**config.mk**
```make
export PLATFORM = ihp-sg13g2
export DESIGN_NAME = scan_sel_sequencer
export DESIGN_NICKNAME = d
export VERILOG_FILES = /design/src/rtl/scan_sel_pkg.sv /design/src/rtl/scan_sel_sequencer_dwell_counter.sv /design/src/rtl/scan_sel_sequencer.sv
export SDC_FILE = /design/constraint.sdc
export NUM_CORES = 1
export LEC_CHECK = 0
export ABC_AREA = 1
export BUFFER_PORTS_ARGS = -buffer_cell sg13g2_buf_2
export CAP_MARGIN = 20
export CORE_AREA = 18 18 93 96
export CTS_BUF_LIST = sg13g2_buf_8
export DETAILED_ROUTE_END_ITERATION = 6
export DIE_AREA = 0 0 111 114
export GPL_TIMING_DRIVEN = 0
export SLEW_MARGIN = 30
export SYNTH_ARGS = -nofsm -noshare
export SYNTH_HDL_FRONTEND = slang
export SYNTH_SLANG_ARGS = --single-unit
```
**constraint.sdc**
```tcl
create_clock -name clk -period 1.17 [get_ports clk]
set_input_delay 0.117 -clock clk [delete_from_list [all_inputs] [get_ports clk]]
set_output_delay 0.117 -clock clk [all_outputs]
set_load 0.005 [all_outputs]
```
**src/rtl/scan_sel_pkg.sv**
```systemverilog
// ----------------------------------------------------------------------------
// scan_sel_pkg
// Shared types and constants for the scan select sequencer.
//   state_e  : sequencer state (IDLE / DWELL)
//   SEL_W    : width of the channel select
//   NUM_CH   : number of decoder channels
//   CH_FIRST : first channel of an unmasked sweep
//   CH_LAST  : last channel of an unmasked sweep
// ----------------------------------------------------------------------------
package scan_sel_pkg;

    typedef enum logic {
        IDLE  = 1'b0,
        DWELL = 1'b1
    } state_e;

    localparam int               SEL_W    = 2;
    localparam int               NUM_CH   = 4;
    localparam logic [SEL_W-1:0] CH_FIRST = 2'd0;
    localparam logic [SEL_W-1:0] CH_LAST  = 2'd3;

endpackage

```
**src/rtl/scan_sel_sequencer_dwell_counter.sv**
```systemverilog
// ----------------------------------------------------------------------------
// dwell_counter
// Load / decrement down-counter with a zero flag. Load has priority over
// decrement; decrement saturates at zero so the counter never wraps.
//   clk      in   clock, rising edge
//   rst      in   synchronous active-high reset (count -> 0)
//   load     in   load load_val on the next edge
//   load_val in   value to load
//   dec      in   decrement by one on the next edge
//   zero     out  count is zero
// ----------------------------------------------------------------------------
module dwell_counter #(
    parameter int DWELL_W = 8
) (
    input  logic               clk,
    input  logic               rst,
    input  logic               load,
    input  logic [DWELL_W-1:0] load_val,
    input  logic               dec,
    output logic               zero
);

    logic [DWELL_W-1:0] count_q;
    logic [DWELL_W-1:0] count_d;

    always_comb begin
        count_d = count_q;
        if (load) begin
            count_d = load_val;
        end else if (dec && (count_q != '0)) begin
            count_d = count_q - 1'b1;
        end
    end

    always_ff @(posedge clk) begin
        if (rst) begin
            count_q <= '0;
        end else begin
            count_q <= count_d;
        end
    end

    assign zero = (count_q == '0);

endmodule

```
**src/rtl/scan_sel_sequencer.sv**
```systemverilog
// ----------------------------------------------------------------------------
// scan_sel_sequencer
// Steps a 2-bit channel select through the decoder channels, holding each one
// for dwell_len+1 cycles. Sweeps are single-shot or continuous and are started
// by a start pulse in IDLE; stop aborts a sweep at any time.
//
// Optional feature macro: SCAN_SKIP_MASK_EN
//   When defined, a ch_mask port selects which channels take part in a sweep;
//   masked channels are skipped entirely and an all-zero mask refuses start.
//
// Ports
//   clk        in   clock, rising edge
//   rst        in   synchronous active-high reset
//   start      in   begin a sweep (IDLE only)
//   stop       in   abort the current sweep, highest priority
//   continuous in   latched at start: wrap forever when 1
//   dwell_len  in   latched at start: per-channel hold is dwell_len+1 cycles
//   ch_mask    in   (SCAN_SKIP_MASK_EN) latched at start, bit i enables ch i
//   sel        out  channel select to the decoder
//   sel_valid  out  sel is live
//   busy       out  sweep in progress
//   ch_step    out  pulse on the first cycle of each new channel
//   done       out  pulse on the cycle after the last channel finishes
// ----------------------------------------------------------------------------
module scan_sel_sequencer
    import scan_sel_pkg::*;
#(
    parameter int DWELL_W = 8
) (
    input  logic               clk,
    input  logic               rst,
    input  logic               start,
    input  logic               stop,
    input  logic               continuous,
    input  logic [DWELL_W-1:0] dwell_len,
`ifdef SCAN_SKIP_MASK_EN
    input  logic [NUM_CH-1:0]  ch_mask,
`endif
    output logic [SEL_W-1:0]   sel,
    output logic               sel_valid,
    output logic               busy,
    output logic               ch_step,
    output logic               done
);

    state_e             state_q, state_d;
    logic [SEL_W-1:0]   sel_q, sel_d;
    logic               ch_step_q, ch_step_d;
    logic               done_q, done_d;
    logic               cont_q, cont_d;
    logic [DWELL_W-1:0] dwell_len_q, dwell_len_d;

    logic               cnt_load;
    logic [DWELL_W-1:0] cnt_load_val;
    logic               cnt_dec;
    logic               cnt_zero;

    // Channel ordering for the current sweep, and the start qualifiers
    logic [SEL_W-1:0]   first_ch;
    logic [SEL_W-1:0]   last_ch;
    logic [SEL_W-1:0]   next_ch;
    logic [SEL_W-1:0]   start_ch;
    logic               start_ok;

`ifdef SCAN_SKIP_MASK_EN
    logic [NUM_CH-1:0]  mask_q, mask_d;

    function automatic logic [SEL_W-1:0] mask_first(input logic [NUM_CH-1:0] m);
        logic [SEL_W-1:0] f;
        f = CH_FIRST;
        for (int i = NUM_CH - 1; i >= 0; i--) begin
            if (m[i]) f = SEL_W'(i);
        end
        return f;
    endfunction

    function automatic logic [SEL_W-1:0] mask_last(input logic [NUM_CH-1:0] m);
        logic [SEL_W-1:0] l;
        l = CH_LAST;
        for (int i = 0; i < NUM_CH; i++) begin
            if (m[i]) l = SEL_W'(i);
        end
        return l;
    endfunction

    // Next enabled channel strictly above cur; only consulted when cur is
    // not the last enabled channel, so a higher set bit always exists.
    function automatic logic [SEL_W-1:0] mask_next(input logic [NUM_CH-1:0] m,
                                                  input logic [SEL_W-1:0]  cur);
        logic [SEL_W-1:0] n;
        n = cur;
        for (int i = NUM_CH - 1; i >= 0; i--) begin
            if (m[i] && (i > int'(cur))) n = SEL_W'(i);
        end
        return n;
    endfunction

    always_comb begin
        first_ch = mask_first(mask_q);
        last_ch  = mask_last(mask_q);
        next_ch  = mask_next(mask_q, sel_q);
        start_ch = mask_first(ch_mask);
        start_ok = (ch_mask != '0);
    end
`else
    always_comb begin
        first_ch = CH_FIRST;
        last_ch  = CH_LAST;
        next_ch  = sel_q + 1'b1;
        start_ch = CH_FIRST;
        start_ok = 1'b1;
    end
`endif

    dwell_counter #(
        .DWELL_W (DWELL_W)
    ) u_dwell_counter (
        .clk      (clk),
        .rst      (rst),
        .load     (cnt_load),
        .load_val (cnt_load_val),
        .dec      (cnt_dec),
        .zero     (cnt_zero)
    );

    // State, registered outputs and latched configuration
    always_ff @(posedge clk) begin
        if (rst) begin
            state_q     <= IDLE;
            sel_q       <= '0;
            ch_step_q   <= 1'b0;
            done_q      <= 1'b0;
            cont_q      <= 1'b0;
            dwell_len_q <= '0;
`ifdef SCAN_SKIP_MASK_EN
            mask_q      <= '0;
`endif
        end else begin
            state_q     <= state_d;
            sel_q       <= sel_d;
            ch_step_q   <= ch_step_d;
            done_q      <= done_d;
            cont_q      <= cont_d;
            dwell_len_q <= dwell_len_d;
`ifdef SCAN_SKIP_MASK_EN
            mask_q      <= mask_d;
`endif
        end
    end

    // Next-state logic; stop wins over a same-cycle counter expiry
    always_comb begin
        state_d = state_q;
        case (state_q)
            IDLE: begin
                if (start && !stop && start_ok) state_d = DWELL;
            end
            DWELL: begin
                if (stop) begin
                    state_d = IDLE;
                end else if (cnt_zero && (sel_q == last_ch) && !cont_q) begin
                    state_d = IDLE;
                end
            end
            default: state_d = IDLE;
        endcase
    end

    // Output / datapath control
    always_comb begin
        sel_d        = sel_q;
        ch_step_d    = 1'b0;
        done_d       = 1'b0;
        cont_d       = cont_q;
        dwell_len_d  = dwell_len_q;
`ifdef SCAN_SKIP_MASK_EN
        mask_d       = mask_q;
`endif
        cnt_load     = 1'b0;
        cnt_load_val = dwell_len_q;
        cnt_dec      = 1'b0;
        case (state_q)
            IDLE: begin
                if (start && !stop && start_ok) begin
                    sel_d        = start_ch;
                    cont_d       = continuous;
                    dwell_len_d  = dwell_len;
`ifdef SCAN_SKIP_MASK_EN
                    mask_d       = ch_mask;
`endif
                    // Load straight from the port: the latched copy is not
                    // valid until the next edge.
                    cnt_load     = 1'b1;
                    cnt_load_val = dwell_len;
                end
            end
            DWELL: begin
                if (!stop) begin
                    if (!cnt_zero) begin
                        cnt_dec = 1'b1;
                    end else if (sel_q != last_ch) begin
                        sel_d     = next_ch;
                        cnt_load  = 1'b1;
                        ch_step_d = 1'b1;
                    end else begin
                        done_d = 1'b1;
                        if (cont_q) begin
                            sel_d     = first_ch;
                            cnt_load  = 1'b1;
                            ch_step_d = 1'b1;
                        end
                    end
                end
            end
            default: ;
        endcase
    end

    assign sel       = sel_q;
    assign sel_valid = (state_q == DWELL);
    assign busy      = (state_q == DWELL);
    assign ch_step   = ch_step_q;
    assign done      = done_q;

endmodule

```
### Word-level counts from Yosys, hierarchy flattened

Index checks and enable logic that the tools add are counted.

* register bits: 22
* input bits: 13
* word-level logic and storage cells: 53

* $add $sub $neg: 2
* eq/ne operators: 6
* multiplexer cells: 23
* bitwise logic cells: 2
* reductions and logical operators: 13

Operator list (number)
* 8-bit two-way mux: 4
* 1-bit two-way mux: 11
* 2-bit two-way mux: 5
* 8-bit zero test: 1
* 8-bit nonzero test: 1
* 8-bit by 1-bit subtractor with 8-bit output (second input constant): 1
* 2-bit != test (second input constant): 3
* 1-bit logical AND: 4
* 1-bit case mux with 2 select lines: 2
* 2-bit case mux with 2 select lines: 1
* 4-bit AND reduction: 1
* 4-bit OR reduction: 1
* 3-bit by 1-bit != test with 1-bit output (second input constant): 1
* 2-bit by 1-bit adder with 2-bit output (second input constant): 1
* 2-bit equality test (second input constant): 1
* 1-bit zero test: 2
* 2-bit by 1-bit != test with 1-bit output (second input constant): 1
* 1-bit inverter: 2
* 2-bit AND reduction: 1
* 2-bit nonzero test: 1
* 2-bit OR reduction: 1

### Longest topological paths before layout

* depth after elaboration: 7
* gate-level depth with buffers: 10
* mapped depth without buffers: 10

### Modules after synthesis

Synthesis repeated with hierarchy kept, for this count alone.

* cells, all modules: 154
* area total of the unflattened synthesis: 2209.9 µm²

Modules (own cells, without submodules)
* scan_sel_sequencer: instances 1, cells an instance 78, area an instance 1264.6 µm², sequential area each 685.8 µm²
* dwell_counter: instances 1, cells an instance 76, area an instance 945.3 µm², sequential area each 391.9 µm²

### Worst setup path after synthesis

Ideal clock, no wire load.

* path type: reg-to-reg
* start: reg u_dwell_counter.count_q[0]
* end: reg u_dwell_counter.count_q[7]
* arrival: 1.143 ns
* required time: 1.052 ns
* slack: -0.091 ns
* stages on the path, launching flop included: 10
* buffers on the path: 1
* period minus slack after synthesis: 1.261 ns
* cells stage by stage: dfrbpq_1 nor2_2 nand4_1 nor3_2 nand3_1 nand2_2 buf_8 nor3_1 nor2_1 nor2b_1

* longest elaborated chain between the ends: 6
* elaborated cells on any way between the ends: 13
* classes of those cells: add/sub: 1; mux: 8; reduce/logical: 4

RTL lines
* start, declared: line scan_sel_sequencer_dwell_counter.sv:23 `logic [DWELL_W-1:0] count_q;`
* start signal, assigned: line scan_sel_sequencer_dwell_counter.sv:39 `count_q <= count_d;`
* branches (longest 6 deep; another with 8-bit by 1-bit subtractor with 8-bit output)

Several ways; the timed one is not identified. The select of a mux whose other input is x is not followed.
A chain may end at the register's enable or synchronous reset.

### Final worst setup path

* start: reg u_dwell_counter.count_q[2]
* end: reg u_dwell_counter.count_q[7]

Same word-level chain as after synthesis.

==> qor.yml <==
run_status:
  status: "finished with violations"
  violations: "negative setup slack"
job:
  cap_violations: 0
layout:
  layout_commonest_cell: "buf_2"
  drive_gt1_share_pct: 28.6
  area_delta_synth_final_pct: 41.4
  fin_area_mm2: 0.00304
  layoutNonFillerInstCount: 213
  layout_common_cells: "23 x buf_2, 22 x tiehi, 19 x dfrbpq_1"
  diodes: 0
  nNetsFinal: 226
  fill_cells: 333
place:
  gp_congestion: 0.466
  port_buffers: 18
  post-dp-hpwl_mm: 2.89
  pre_cts_ws_ns: -0.662
  place_inst: 193
  dpl_cell_area_mm2: 0.00252
clock_tree:
  cts_made_buffers: 5
  clk_pin_slew_worst_paths_ns: 0.03
  clock_latency_ns: 0.15
  h-tree-depth: 2
  cts-root-buf: "buf_8"
  postCtsHoldBufs: 0
  cts_tree: "built"
  cts.sinks: 22
  cts_buffer_depth: 2
worst_setup_path:
  ff2ff_setup_slack_ns: -0.12
  worst-r2r-cell-count: 11
  worstPathRequired_ns: 1.19
  start_kind: "flop"
  crit_path_start: "u_dwell_counter.count_q[2]$_SDFFE_PP0P_"
  reg2reg_from: "u_dwell_counter.count_q[2]$_SDFFE_PP0P_"
  critical_path.endpoint_type: "flop"
  r2r-end: "u_dwell_counter.count_q[7]$_SDFFE_PP0P_"
  worst-setup-path-type: "flop to flop"
  arrival_ns: 1.31
  cp_max_fo: 7
yosys:
  avgSynthCellArea_um2: 14.6
  yosys.area_share.simple_pct: 30.0
  synth_seq_area_share_pct: 50.2
  yosys_warnings: 1
  ys_ff_latch: 22
  synthMuxAreaShare_pct: 0
  syn_inst: 147
  synth_comb_area_leader: "simple AND/OR/NAND/NOR gates"
  synth_compound_area_share_pct: 10.7
  synth-xor-area-share_pct: 1.35
  synth_cell_type_count: 22
  synth_area_mm2: 0.00215
power:
  vdd_ir_drop_max_mv: 6.50
  cellPowerDensity_mw_per_mm2: 655
  finalPower_mw: 1.99
  leakagePower_nw: 181
min_path:
  min_from: "rst"
  hold_depth: 2
  worstHoldEndpoint: "sel[1]$_SDFFE_PP0P_"
  worstHoldPathType: "input pin to flop"
sta:
  rsz0062_at_grt: "yes"
  drv_slew: 0
  hold_ws_ns: 0.132
  setup_viol: 10
  period_minus_slack_ns: 1.29
  fin_crit_sh_pct: 110
  skew_ns: 0.00255
  max_freq_ghz: 0.775
  worst_pin_slew_ns: 0.231
  drv_fanout: 0
  slew-limit-headroom_pct: 90.8
  layout_setup_ws_ns: -0.120
  hold_viol: 0
die:
  io_pins: 19
  die_x_um: 111
  taps: 0
  core_mm2: 0.00562
  start_util_pct: 38.2
  rows: 20
  die_h_um: 114
  dieArea_mm2: 0.0127
detailed_routing:
  vias: 1045
  drt-pass1-iter-count: 4
  wl_per_cell_um: 19.9
  drtIter0Drc: 85
  drc: 0
  antenna_left: 0
  vias_per_cell: 4.91
  wirelength_mm: 4.24
global_routing:
  grt-ovfl-total: 0
  grt_pass1_vias: 1136
  grt.total_usage_pct: 5.04
  grt_pass1_wl_mm: 6.80
  grt_start_max_net_pins: 9
  antenna_found_initial: 0
==> registers in the layout (all words and copies together) (netlist names) <==
signal                   count
busy                         1
ch_step                      1
cont_q                       1
done                         1
dwell_len_q                  8
sel                          2
u_dwell_counter.count_q      8
==> critical path, cell delays in order, from the launching register on <==
cell and delay (ns):
dfrbpq_2 0.19, inv_2 0.05, nand4_1 0.17, nor3_2 0.15
nand3_1 0.14, nand2_2 0.07, buf_8 0.09, buf_16 0.07
nand2b_1 0.08, nand2_1 0.06, nor2_1 0.05, nor2b_1 0.06
==> layout make-up <==
type / instances / area, um^2 / share of cell area, %
Sequential cell: 22 / 1080 / 35.7
Buffer: 6 / 98.0 / 3.23
Clock inverter: 2 / 10.9 / 0.358
Timing Repair Buffer: 38 / 486 / 16.0
Clock buffer: 5 / 118 / 3.88
Inverter: 17 / 98.0 / 3.23
Tie cell: 22 / 160 / 5.26
Multi-Input combinational cell: 101 / 983 / 32.4
==> report_power, final <==
part / switching, mW / internal [mW]
sequential: 0.0168 / 1.09
clock: 0.205 / 0.320
combinational: 0.170 / 0.190
total: 0.392 / 1.60
==> cells in the mapped netlist <==
cell / number / share of area [%]
a21oi_1: 7 / 3.0
a21oi_2: 2 / 1.4
a22oi_1: 1 / 0.51
buf_1: 4 / 1.4
buf_4: 1 / 0.68
buf_8: 1 / 1.1
dfrbpq_1: 22 / 50
inv_1: 17 / 4.3
nand2_1: 13 / 4.4
nand2_2: 1 / 0.51
nand2b_1: 16 / 6.8
nand3_1: 2 / 0.84
nand3b_1: 1 / 0.59
nand4_1: 2 / 1.0
nor2_1: 21 / 7.1
nor2_2: 1 / 0.51
nor2b_1: 8 / 3.4
nor3_1: 8 / 3.4
nor3_2: 2 / 1.5
o21ai_1: 14 / 5.9
tiehi: 1 / 0.34
xnor2_1: 2 / 1.4
==> how the worst max path moves through the flow <==
stage / endpoint / cells past startpoint
after detailed placement: u_dwell_counter.count_q[1]$_SDFFE_PP0P_ / 11
final: u_dwell_counter.count_q[7]$_SDFFE_PP0P_ / 11
after global placement: u_dwell_counter.count_q[1]$_SDFFE_PP0P_ / 9
after floorplan: u_dwell_counter.count_q[7]$_SDFFE_PP0P_ / 9
after CTS: u_dwell_counter.count_q[5]$_SDFFE_PP0P_ / 11
after global routing: u_dwell_counter.count_q[7]$_SDFFE_PP0P_ / 11
==> stage by stage <==
| stage | TNS (ns) | utilization (%) |
|---|---|---|
| 2_1_floorplan | -0.795 | - |
| 3_3_place_gp | -3.15 | 44.0 |
| 3_5_place_dp | -6.01 | 44.9 |
| 4_1_cts | -0.801 | 51.8 |
| 5_1_grt | -1.92 | 54.0 |
| 6_report | -0.718 | 54.0 |
==> logic make-up after synthesis <==
kind of cell,after synthesis
compound gates,24
flops,22
buf+inv,23
simple gates,75
xor+xnor,2
other cells,1
==> routing by layer <==
metal | vias to the layer above | wire, um | GRT usage, %
Metal1 | 594 | - | -
Metal2 | 439 | 2480 | 13.8
Metal3 | 12 | 1670 | 7.34
Metal4 | 0 | 86 | 0
Metal5 | - | 0 | 0
==> what timing repair did <==
| action | 4_1_cts | 5_1_grt |
|---|---|---|
| setup endpoints to repair | 11 | 12 |
| pin swaps | 9 | 11 |
| resized for setup | 21 | 18 |
| setup buffers | 15 | 3 |
(Power assumes the default switching activity.)
